<file path="src/rtl/reg_writeback_arbiter.sv">
// Write-back arbiter for the register file's single write port: ALU results win,
// variable-latency results queue in an in-order FIFO whose stale entries get squashed.
module reg_writeback_arbiter #(
    parameter int DATA_WIDTH = 32,
    parameter int SEL_WIDTH  = 4,
    parameter int FIFO_DEPTH = 4
) (
    input  logic                              clk,
    input  logic                              rst,
    input  logic                              alu_valid,
    input  logic [SEL_WIDTH-1:0]              alu_sel,
    input  logic [DATA_WIDTH-1:0]             alu_data,
    input  logic                              mem_valid,
    input  logic [SEL_WIDTH-1:0]              mem_sel,
    input  logic [DATA_WIDTH-1:0]             mem_data,
    output logic                              mem_ready,
    output logic                              out_write_en,
    output logic [SEL_WIDTH-1:0]              out_write_sel,
    output logic [DATA_WIDTH-1:0]             out_write_data,
    output logic [(2**SEL_WIDTH)-1:0]         out_pending,
    output logic [$clog2(FIFO_DEPTH+1)-1:0]   out_fifo_count
);

    localparam int NREG = 2**SEL_WIDTH;
    localparam int PW   = $clog2(FIFO_DEPTH);
    localparam int CW   = $clog2(FIFO_DEPTH+1);
    localparam logic [CW-1:0] DEPTH_C = CW'(FIFO_DEPTH);
    localparam logic [CW-1:0] ONE_C   = CW'(1);

    logic [SEL_WIDTH-1:0]  sel_r  [FIFO_DEPTH];
    logic [DATA_WIDTH-1:0] data_r [FIFO_DEPTH];
    logic [FIFO_DEPTH-1:0] live_r;
    logic [FIFO_DEPTH-1:0] live_next_s;
    logic [PW-1:0]         head_r;
    logic [PW-1:0]         tail_r;
    logic [CW-1:0]         count_r;
    logic [CW-1:0]         count_next_s;

    logic                  alu_hit_s;
    logic                  mem_ready_s;
    logic                  push_acc_s;
    logic                  push_s;
    logic                  push_live_s;
    logic                  pop_s;
    logic [NREG-1:0]       pending_s;

    function automatic logic [NREG-1:0] sel_onehot(input logic [SEL_WIDTH-1:0] sel);
        logic [NREG-1:0] v;
        v      = {NREG{1'b0}};
        v[sel] = 1'b1;
        return v;
    endfunction

    // Handshake and arbitration decode; r0 targets count as no traffic at all.
    always_comb begin
        alu_hit_s   = alu_valid && (alu_sel != {SEL_WIDTH{1'b0}});
        mem_ready_s = !rst && (count_r < DEPTH_C);
        push_acc_s  = mem_valid && mem_ready_s;
        push_s      = push_acc_s && (mem_sel != {SEL_WIDTH{1'b0}});
        // A same-cycle ALU write to the same register is newer than this push.
        push_live_s = !(alu_hit_s && (alu_sel == mem_sel));
        pop_s       = !alu_hit_s && (count_r != {CW{1'b0}});
    end

    // Next live bits: squash by ALU destination, retire popped head, mark pushed tail.
    always_comb begin
        live_next_s = live_r;
        for (int i = 0; i < FIFO_DEPTH; i++) begin
            if (alu_hit_s && (sel_r[i] == alu_sel)) begin
                live_next_s[i] = 1'b0;
            end else begin
                live_next_s[i] = live_r[i];
            end
        end
        if (pop_s) begin
            live_next_s[head_r] = 1'b0;
        end else begin
            live_next_s[head_r] = live_next_s[head_r];
        end
        if (push_s) begin
            live_next_s[tail_r] = push_live_s;
        end else begin
            live_next_s[tail_r] = live_next_s[tail_r];
        end
    end

    // Occupancy update from the push/pop pair.
    always_comb begin
        case ({push_s, pop_s})
            2'b10:   count_next_s = count_r + ONE_C;
            2'b01:   count_next_s = count_r - ONE_C;
            default: count_next_s = count_r;
        endcase
    end

    // Pending mask from live entries, forced clear while in reset.
    always_comb begin
        pending_s = {NREG{1'b0}};
        for (int i = 0; i < FIFO_DEPTH; i++) begin
            if (live_r[i]) begin
                pending_s = pending_s | sel_onehot(sel_r[i]);
            end else begin
                pending_s = pending_s;
            end
        end
        if (rst) begin
            pending_s = {NREG{1'b0}};
        end else begin
            pending_s[0] = 1'b0;
        end
    end

    // FIFO payload storage; contents are only meaningful under a live/occupied slot.
    always_ff @(posedge clk) begin
        if (push_s && !rst) begin
            sel_r[tail_r]  <= mem_sel;
            data_r[tail_r] <= mem_data;
        end
    end

    // FIFO control state: pointers, occupancy and live flags.
    always_ff @(posedge clk) begin
        if (rst) begin
            head_r  <= {PW{1'b0}};
            tail_r  <= {PW{1'b0}};
            count_r <= {CW{1'b0}};
            live_r  <= {FIFO_DEPTH{1'b0}};
        end else begin
            live_r  <= live_next_s;
            count_r <= count_next_s;
            if (push_s) begin
                tail_r <= tail_r + {{(PW-1){1'b0}}, 1'b1};
            end
            if (pop_s) begin
                head_r <= head_r + {{(PW-1){1'b0}}, 1'b1};
            end
        end
    end

    // Registered write port; a squashed head still consumes its cycle with write_en low.
    always_ff @(posedge clk) begin
        if (rst) begin
            out_write_en   <= 1'b0;
            out_write_sel  <= {SEL_WIDTH{1'b0}};
            out_write_data <= {DATA_WIDTH{1'b0}};
        end else if (alu_hit_s) begin
            out_write_en   <= 1'b1;
            out_write_sel  <= alu_sel;
            out_write_data <= alu_data;
        end else if (pop_s) begin
            out_write_en   <= live_r[head_r];
            out_write_sel  <= sel_r[head_r];
            out_write_data <= data_r[head_r];
        end else begin
            out_write_en   <= 1'b0;
        end
    end

    assign mem_ready      = mem_ready_s;
    assign out_pending    = pending_s;
    assign out_fifo_count = count_r;

endmodule

</file>
<file path="config.mk">
export PLATFORM = asap7
export DESIGN_NAME = reg_writeback_arbiter
export DESIGN_NICKNAME = d
export VERILOG_FILES = /design/src/rtl/reg_writeback_arbiter.sv
export SDC_FILE = /design/constraint.sdc
export NUM_CORES = 1
export LEC_CHECK = 0
export BUFFER_PORTS_ARGS = -buffer_cell BUFx3_ASAP7_75t_R
export CORE_AREA = 1.2 1.2 16.9 17.1
export CORNER = TC
export CTS_BUF_LIST = BUFx16f_ASAP7_75t_R
export CTS_CLUSTER_SIZE = 14
export DETAILED_ROUTE_END_ITERATION = 6
export DIE_AREA = 0 0 18.1 18.3
export PLACE_DENSITY = 0.81
export SYNTH_ARGS = -nofsm -noshare
export SYNTH_HDL_FRONTEND = slang
export SYNTH_SLANG_ARGS = --single-unit
</file>
<file path="constraint.sdc">
# times in ps, capacitances in fF
create_clock -name clk -period 345 [get_ports clk]
set_input_delay 69 -clock clk [delete_from_list [all_inputs] [get_ports clk]]
set_output_delay 69 -clock clk [all_outputs]
set_load 1 [all_outputs]
</file>
==> results of run 1 <==
-- per-stage QoR --
step                      power, mW  cell area (um^2)  utilization  hold slack [ps]  worst slack (ps)
final                          2.55               160        0.654             27.8              3.47
after global routing           2.62               160        0.654             26.5             -1.19
after CTS                      2.55               160        0.653             26.0             0.749
after detailed placement       1.90               153        0.624             65.0              33.6
after global placement         1.90               153        0.624             64.8              37.0
after floorplan                1.75               143            -             63.6              60.1
-- critical path, cell delays in order, from the launching register on --
cell and delay, ps:
DFFHQNx1 65, INVx2 20, AND3x1 29, AO32x1 36, AO21x1 23, OA21x2 24, BUFx3 17
-- placed cells by master (no fill, tap or decap), drive strengths merged --
| cell type | instances |
|---|---|
| AND2 | 126 |
| AND3 | 16 |
| AND4 | 11 |
| AND5 | 6 |
| AO21 | 152 |
| AO32 | 54 |
| AOI221 | 1 |
| BUF | 184 |
| DFFHQN | 194 |
| INV | 150 |
| NAND2 | 115 |
| NAND3 | 1 |
| NOR2 | 72 |
| OA21 | 19 |
| OA211 | 74 |
| OAI21 | 6 |
| OAI22 | 1 |
| OR3 | 51 |
| OR4 | 4 |
| OR5 | 5 |
| TIELO | 1 |
| XNOR2 | 8 |
| XOR2 | 16 |
-- layer usage --
| layer | share of wire | global-route usage |
|---|---|---|
| M2 | 0.36 | 0.251 |
| M5 | 0.041 | 0.0359 |
| M7 | 0 | 0 |
| M3 | 0.48 | 0.218 |
| M4 | 0.11 | 0.0310 |
| M6 | 0 | 0 |
-- sequential cells by signal (all words and copies together), names as in the netlist, named ones only --
register	count
data_r	128
out_write_data	32
tail_r	2
out_fifo_count	3
out_write_sel	4
sel_r	16
live_r	4
head_r	2
out_write_en	1
-- logic make-up after synthesis --
group                  Yosys count  synth area share
buffers and inverters          229             0.103
AND/OR/NAND/NOR                407             0.254
flip-flops                     194             0.396
XOR/XNOR                        24            0.0269
other                            1          0.000306
AO/OA/AOI/OAI                  307             0.220
-- final cells by class --
class                      instances  area (um^2)  area share
clock buffer                      19         6.09      0.0381
clock inverter                    12        0.773     0.00484
inverter                         138         6.17      0.0386
multi-input combinational        738         71.6       0.448
sequential                       194         56.7       0.355
tap                              116         3.38      0.0212
tie                                1       0.0437    0.000274
timing repair buffer             165         15.1      0.0944
-- power by group through the flow --
stage          combinational, mW  sequential, mW  clock, mW
2_1_floorplan              0.705            1.04          0
3_3_place_gp               0.837            1.06          0
3_5_place_dp               0.842            1.06          0
4_1_cts                    0.850            1.04      0.654
5_1_grt                    0.897            1.05      0.673
6_report                   0.857            1.04      0.651
-- final timing paths --
check                                              from                         endpoint  slack (ps)  cells after the start
worst min register to register  data_r[2][12]$_DFFE_PP_          data_r[2][12]$_DFFE_PP_          65                      2
worst min-delay path                       mem_data[13]          data_r[0][13]$_DFFE_PP_          28                      2
worst max register to register                 register  out_write_data[20]$_SDFFE_PP0P_          55                      4
worst max-delay path               live_r[1]$_SDFF_PP0_                   out_pending[5]           3                      6
-- what timing repair did --
item | 4_1_cts | 5_1_grt
hold buffers | 0 | 0
setup buffers | 1 | 2
setup endpoints to repair | 7 | 6
gates resized for setup | 5 | 5
==> metrics.txt, run 1 <==
Pre-antenna DRT Iters=4; CP required=276 ps; share of post-route cells with drive strength above 1=0.370; top-area cell type share of the netlist area=0.396; clock share of power=0.255; WS Path Type=register to primary output; first-pass GRT wire length=4740 um; Syn Inst Count=1162; Synth area leader=DFFHQNx1; Rel. slew slack=0.439; total CTS buffers=17; Layout Nets=1331; Gate power share=0.336; Setup Skew=7.03 ps; antenna-violating nets left=0; clock sink count=194; min cycle time layout=342 ps; Buffers on Ports=131; Cell Area, Synth=143 um^2; Final Max Tran Viols=0; row count=58; top post-synthesis cells by area=DFFHQNx1 (40%), AO21x1 (8.3%), AND2x2 (7.7%); Vias=10600; Final Cycle Share=0.990; io pins=133; CTS tree=done; CP Capture Type=primary output; H-tree lvl count=4; drt wl/cell=2.21 um; clock slew at reported path FFs=14 ps; static leakage=153 nW; fmax=2930 MHz; Max Fanout on Critical Path=4; Worst-Margin Slew=179 ps; Peak VDD IR=7.17 mV; Clock Tree Buf Depth=2; commonest cells in the netlist=DFFHQNx1 (194), AO21x1 (135), INVx1 (135); Reg power frac=0.409; final wirelength=3060 um; Inserted Diodes=0; Routed M2 length=1120 um; Setup crit start kind=register; Root Driver=BUFx16f; M4 WL=351 um; synthesis-stage register bit count=194; Cell Int Power=1.77 mW; largest net degree at the start of global routing=115; Fill cells=1310; First DRT Iteration DRCs=267; dpl cells=1349; most common cell in the netlist=DFFHQNx1; DR WL M3=1470 um; final setup TNS=0 ps; Vias/cell=7.63; vias in the first global route=9571; sequential area share after synthesis=0.396; status=complete, no violations; Die X=18.1 um; Worst-Skew Late Latency=60 ps; Worst EP arrival=273 ps; final setup fails=0; warnings from Yosys=1; initial core utilization=0.585; detailed placement HPWL=2110 um; P per Cell Area=16000 mW/mm^2; worst min path class=input pin to register; Net Switching=0.775 mW; total grt overflow=0; switching fraction of total power=0.304; Final Non-Filler Cells=1383; Total GRT Usage=0.110; asr flop ratio synth=0; mean post-synth cell area=0.123 um^2; area grow syn2layout=11.8%; core box area=244 um^2; synthesized net count=1238; area of the die=331 um^2; max-cap violations=0; Final GP Congestion=0.606; chip height=18.3 um; drt drc=0; Yosys cell types=32; Fin. Hold Viols=0; Most used DFF post-synth=DFFHQNx1
(Power assumes the default switching activity.)
==> inputs of run 2 (changes only) <==
--- a/config.mk
+++ b/config.mk
@@ -12,7 +12,8 @@
 export CTS_CLUSTER_SIZE = 14
 export DETAILED_ROUTE_END_ITERATION = 6
 export DIE_AREA = 0 0 18.1 18.3
-export PLACE_DENSITY = 0.81
+export PLACE_DENSITY = 0.86
+export SLEW_MARGIN = 10
 export SYNTH_ARGS = -nofsm -noshare
 export SYNTH_HDL_FRONTEND = slang
 export SYNTH_SLANG_ARGS = --single-unit
==> run 2 against run 1 <==
  * First-iteration DRC count increased by 9.4%
  * Global-route usage fell by 0.28 points
  * Core utilization rose by 0.72 points
  * Hold slack better by 2.3 ps
  * Worst setup slack improved by 1.8 ps
  * Clock power increased by 2%
  * Sequential share of layout area down 0.37 points
  * Largest cell class unchanged
  * Total power up 0.94%
  * Non-clock buffer count grew 12
  * Die area unchanged
  * Critical path type unchanged
  * Sequential cell count did not move
  * Register-to-register slack got worse by 3 ps
==> metrics.txt, run 2 (synthesized netlist as in run 1, its figures left out) <==
status=complete, no violations (unchanged); RSZ-0062 raised after global routing=no; Setup crit start kind=register (unchanged); area occupied by multi-input gates=71.6 um^2 (about the same); initial core utilization=0.585 (unchanged); detailed placement HPWL=2090 um (was 2110 um); Worst EP arrival=271 ps (was 273 ps); Critical Path Slowest Stage Cell=DFFHQNx1 (unchanged); Die X=18.1 um (unchanged); drt drc=0 (unchanged); cell area after layout=162 um^2 (was 160 um^2); Clock Tree Buf Depth=2 (unchanged); Final GP Congestion=0.627 (was 0.606); chip height=18.3 um (unchanged); clock slew at reported path FFs=15 ps (was 14 ps); min cycle time layout=340 ps (was 342 ps); core box area=244 um^2 (unchanged); CP required=276 ps (about the same); Pwr Total=2.57 mW (was 2.55 mW); P per Cell Area=15900 mW/mm^2 (was 16000 mW/mm^2); commonest cells after routing, fill and taps aside=DFFHQNx1 (186), BUFx3 (162), AO21x1 (135) (was DFFHQNx1 (188), BUFx3 (155), AO21x1 (135)); total CTS buffers=17 (unchanged); Setup Skew=7.08 ps (was 7.03 ps); Max Fanout on Critical Path=6 (was 4); Fin. Hold Viols=0 (unchanged); first-pass GRT wire length=4680 um (was 4740 um); max reg flops=128 (unchanged); Final Cycle Share=0.985 (was 0.990); Vias=10500 (was 10600); Buffers on Ports=131 (unchanged); drt wl/cell=2.14 um (was 2.21 um); largest net degree at the start of global routing=73 (was 115); final setup TNS=0 ps (unchanged); hold buffer count at CTS=0 (unchanged); most common cell after layout, fill and taps aside=DFFHQNx1 (unchanged); fmax=2940 MHz (was 2930 MHz); vias in the first global route=9553 (was 9571); io pins=133 (unchanged); clock sink count=194 (unchanged); Peak VDD IR=6.61 mV (was 7.17 mV); area of the die=331 um^2 (unchanged); Layout Nets=1343 (was 1331); Worst-Skew Late Latency=62 ps (was 60 ps); placed inst area=153 um^2 (about the same); WS Path Type=register to primary output (unchanged); FF+latch area=56.7 um^2 (about the same); Vias/cell=7.56 (was 7.63); share of post-route cells with drive strength above 1=0.381 (was 0.370); Final Max Tran Viols=0 (unchanged); worst min path class=input pin to register (unchanged); largest reg by FF count=data_r (unchanged); Root Driver=BUFx16f (unchanged); Rel. slew slack=0.526 (was 0.439); CTS tree=done (unchanged); final setup fails=0 (unchanged); CP Capture Type=primary output (unchanged); post-layout util=0.661 (was 0.654); row count=58 (unchanged); Worst-Margin Slew=152 ps (was 179 ps); Total GRT Usage=0.107 (was 0.110); antenna-violating nets left=0 (unchanged); Fill cells=1173 (was 1310); Regs by FF count=data_r x128, out_write_data x32, sel_r x16 (unchanged); First DRT Iteration DRCs=292 (was 267); max-cap violations=0 (unchanged); static leakage=156 nW (was 153 nW); total grt overflow=0 (unchanged); max incr delay on CP=76 ps (was 65 ps); final wirelength=2980 um (was 3060 um); area grow syn2layout=13.1% (was 11.8%); Pre-antenna DRT Iters=4 (unchanged); Inserted Diodes=0 (unchanged); H-tree lvl count=4 (unchanged); worst-path cell chain=INVx1, OR5x1, AND4x1, NOR2x1, BUFx3 (was INVx2, AND3x1, AO32x1, AO21x1, OA21x2, BUFx3)
-- run 2: changes by cell type in the layout (fill, tap and decap cells not counted), sizes merged --
cell     before  now
INV         150  149
BUF         184  196
CKINVDC       0    1
-- run 2: final cells by class --
cell class              instances  share of cell area
clock buffers                  19              0.0377
repair buffers                177               0.101
well taps                     116              0.0209
tie cells                       1            0.000271
flip-flops and latches        194               0.351
inverters                     138              0.0382
clock inverters                12             0.00740
multi-input cells             738               0.443
-- run 2: worst max-delay path, delay by kind of cell, from the launching register on --
family	cells	cell delay, ps
buffers and inverters	2	55
flip-flops	1	76
AND/OR/NAND/NOR	3	80
-- run 2: where the power goes --
| part | internal [mW] | total, mW | switching (mW) |
|---|---|---|---|
| Combinational | 0.465 | 0.862 | 0.396 |
| Clock | 0.391 | 0.666 | 0.275 |
| Sequential | 0.930 | 1.05 | 0.116 |
| Total | 1.79 | 2.57 | 0.787 |
-- run 2: path summary, 6_finish.rpt --
| kind | startpoint | endpoint | slack (ps) | cells past startpoint |
|---|---|---|---|---|
| worst min-delay path | mem_data[4] | data_r[0][4]$_DFFE_PP_ | 30 | 2 |
| worst min register to register | data_r[2][5]$_DFFE_PP_ | data_r[2][5]$_DFFE_PP_ | 65 | 2 |
| worst max-delay path | sel_r[1][3]$_DFFE_PP_ | out_pending[6] | 5 | 5 |
| worst max register to register | out_fifo_count[2]$_SDFFE_PP0P_ | data_r[0][29]$_DFFE_PP_ | 52 | 5 |
-- run 2: per-layer routing --
metal | global-route usage | routed length (um) | vias up
M7 | 0 | 0 | -
M6 | 0 | 3 | 0
M5 | 0.0329 | 122 | 4
M4 | 0.0286 | 350 | 118
M3 | 0.215 | 1450 | 770
M2 | 0.245 | 1060 | 5558
M1 | - | - | 4098
-- run 2: stage by stage --
stage	worst slack, ps	std cells	hold slack, ps
after global placement	26.1	1353	64.8
after CTS	0.208	1386	27.5
final	5.32	1395	30.1
after global routing	0.431	1395	28.4
after floorplan	60.1	1162	63.6
after detailed placement	20.6	1353	64.7
-- run 2: timing repair --
item	4_1_cts	5_1_grt
pin swaps	0	0
setup buffers	2	9
setup endpoints to repair	8	10
endpoints found under the hold margin	0	0
resized for setup	6	7
==> inputs of run 3 (changes only) <==
--- a/config.mk
+++ b/config.mk
@@ -6,12 +6,12 @@
 export NUM_CORES = 1
 export LEC_CHECK = 0
 export BUFFER_PORTS_ARGS = -buffer_cell BUFx3_ASAP7_75t_R
-export CORE_AREA = 1.2 1.2 16.9 17.1
+export CORE_AREA = 1.2 1.2 19.9 14.6
 export CORNER = TC
 export CTS_BUF_LIST = BUFx16f_ASAP7_75t_R
 export CTS_CLUSTER_SIZE = 14
 export DETAILED_ROUTE_END_ITERATION = 6
-export DIE_AREA = 0 0 18.1 18.3
+export DIE_AREA = 0 0 21.1 15.8
 export PLACE_DENSITY = 0.86
 export SLEW_MARGIN = 10
 export SYNTH_ARGS = -nofsm -noshare
==> run 3 against run 2 <==
  * Maximum frequency fell by 0.84%
  * Cell count down 1.3%
  * Combinational power grew 1%
  * Sequential share of layout area down 0.096 points
  * Critical endpoint is now out_pending[7]
  * Largest cell class unchanged
==> metrics.txt, run 3 (synthesized netlist as in run 1, its figures left out) <==
status=complete, no violations (unchanged); CP Capture Type=primary output (unchanged); max reg flops=128 (unchanged); Final Cycle Share=0.993 (was 0.985); core box area=246 um^2 (was 244 um^2); final setup fails=0 (unchanged); final wirelength=3150 um (was 2980 um); Die X=21.1 um (was 18.1 um); Worst EP arrival=274 ps (was 271 ps); hold slack=29.8 ps (was 30.1 ps); Final Max Tran Viols=0 (unchanged); min cycle time layout=343 ps (was 340 ps); Critical Path Slowest Stage Cell=DFFHQNx1 (unchanged); commonest cells after routing, fill and taps aside=DFFHQNx1 (184), BUFx3 (162), AO21x1 (135) (was DFFHQNx1 (186), BUFx3 (162), AO21x1 (135)); r2r setup slk=64 ps (was 52 ps); total CTS buffers=17 (unchanged); Worst-Skew Late Latency=62 ps (about the same); total grt overflow=0 (unchanged); detailed placement HPWL=2180 um (was 2090 um); share of post-route cells with drive strength above 1=0.382 (was 0.381); H-tree lvl count=4 (unchanged); Clock Tree Buf Depth=2 (unchanged); max-cap violations=0 (unchanged); Fin. Hold Viols=0 (unchanged); Final GP Congestion=0.587 (was 0.627); hold depth=2 (unchanged); area grow syn2layout=13.4% (was 13.1%); vias in the first global route=9548 (was 9553); initial core utilization=0.580 (was 0.585); Vias=10700 (was 10500); clock slew at reported path FFs=17 ps (was 15 ps); WS Path Type=register to primary output (unchanged); worst min path class=input pin to register (unchanged); Inserted Diodes=0 (unchanged); area of the die=333 um^2 (was 331 um^2); Root Driver=BUFx16f (unchanged); drt wl/cell=2.29 um (was 2.14 um); Rel. slew slack=0.623 (was 0.526); CP required=276 ps (about the same); worst-path cell chain=OR3x1, INVx1, AO32x1, AO21x1, OA21x2, BUFx3 (was INVx1, OR5x1, AND4x1, NOR2x1, BUFx3); Peak VDD IR=6.73 mV (was 6.61 mV); drt drc=0 (unchanged); max incr delay on CP=67 ps (was 76 ps); First DRT Iteration DRCs=421 (was 292); Setup Skew=7.39 ps (was 7.08 ps); post-layout util=0.657 (was 0.661); row count=49 (was 58); Buffers on Ports=131 (unchanged); Final Non-Filler Cells=1377 (was 1395); chip height=15.8 um (was 18.3 um); FF+latch area=56.7 um^2 (about the same); Total GRT Usage=0.112 (was 0.107); clock sink count=194 (unchanged); Fill cells=1227 (was 1173); area occupied by multi-input gates=71.6 um^2 (about the same); worst r2r path cells=5 (unchanged); P per Cell Area=16300 mW/mm^2 (was 15900 mW/mm^2); antenna-violating nets left=0 (unchanged); FF-to-FF Start=out_fifo_count[2]$_SDFFE_PP0P_ (unchanged); Vias/cell=7.75 (was 7.56); Regs by FF count=data_r x128, out_write_data x32, sel_r x16 (unchanged); Max Fanout on Critical Path=4 (was 6); largest net degree at the start of global routing=60 (was 73); Worst-Margin Slew=121 ps (was 152 ps); Crit Reg-Reg Endpoint=data_r[0][31]$_DFFE_PP_ (was data_r[0][29]$_DFFE_PP_); static leakage=157 nW (was 156 nW); io pins=133 (unchanged); RSZ-0062 raised after global routing=yes (was no); Setup crit start kind=register (unchanged); Hold Crit Endpoint=data_r[0][12]$_DFFE_PP_ (was data_r[0][4]$_DFFE_PP_); fmax=2920 MHz (was 2940 MHz); dpl cells=1329 (was 1353); Hold Path Origin=mem_data[12] (was mem_data[4]); most common cell after layout, fill and taps aside=DFFHQNx1 (unchanged); largest reg by FF count=data_r (unchanged); Pre-antenna DRT Iters=4 (unchanged); CTS tree=done (unchanged); Layout Nets=1342 (was 1343); first-pass GRT wire length=4880 um (was 4680 um)
-- run 3: worst max-delay path, delay by kind of cell (launching register included) --
kind            cells  cell delay [ps]
compound gates      3               86
flops               1               67
buf+inv             2               31
simple gates        1               27
-- run 3: worst max path at each step --
stage | startpoint | to | slack [ps] | cells past startpoint
after floorplan | alu_sel[0] | out_fifo_count[1]$_SDFFE_PP0P_ | 60 | 7
final | live_r[1]$_SDFF_PP0_ | out_pending[7] | 2 | 6
after global routing | live_r[2]$_SDFF_PP0_ | out_pending[5] | -4 | 6
after detailed placement | mem_sel[3] | data_r[1][4]$_DFFE_PP_ | 33 | 6
after CTS | sel_r[2][0]$_DFFE_PP_ | out_pending[5] | -4 | 6
after global placement | mem_sel[3] | live_r[2]$_SDFF_PP0_ | 36 | 7
-- run 3: timing repair --
item                                    CTS  global route
hold buffers                              0             0
gates resized for setup                   7             8
endpoints found under the setup margin    8            11
hold endpoints to repair                  0             0
setup buffers                             8             8
pin swaps                                 0             2
-- run 3: cell type report --
class | count | area share
Clock buffer | 20 | 0.0396
Inverter | 138 | 0.0380
Tap cell | 98 | 0.0176
Multi-Input combinational cell | 738 | 0.442
Timing Repair Buffer | 176 | 0.101
Tie cell | 1 | 0.000270
Sequential cell | 194 | 0.350
Clock inverter | 12 | 0.0119
-- run 3: metal layers --
metal | GRT usage | vias to the layer above | part of all wire | wire length [um]
M7 | 0 | - | 0 | 0
M6 | 0 | 0 | 0 | 0
M5 | 0.0270 | 0 | 0.030 | 93
M4 | 0.0405 | 132 | 0.15 | 475
M3 | 0.206 | 899 | 0.44 | 1390
M2 | 0.275 | 5549 | 0.38 | 1190
M1 | - | 4097 | - | -
-- run 3: through the flow --
stage	TNS [ps]	setup slack, ps	total power [mW]	instance area (um^2)
detailed placement	0	33.1	1.91	152
CTS	-3.57	-3.57	2.63	161
global route	-6.39	-3.51	2.71	162
floorplan	0	60.1	1.75	143
finish	0	2.45	2.64	162
global placement	0	36.4	1.90	152
-- run 3: report_power, final --
group          internal (mW)  total [mW]  switching [mW]
clock network          0.419       0.724           0.304
registers              0.930        1.04           0.114
logic                  0.464       0.871           0.406
total                   1.81        2.64           0.825
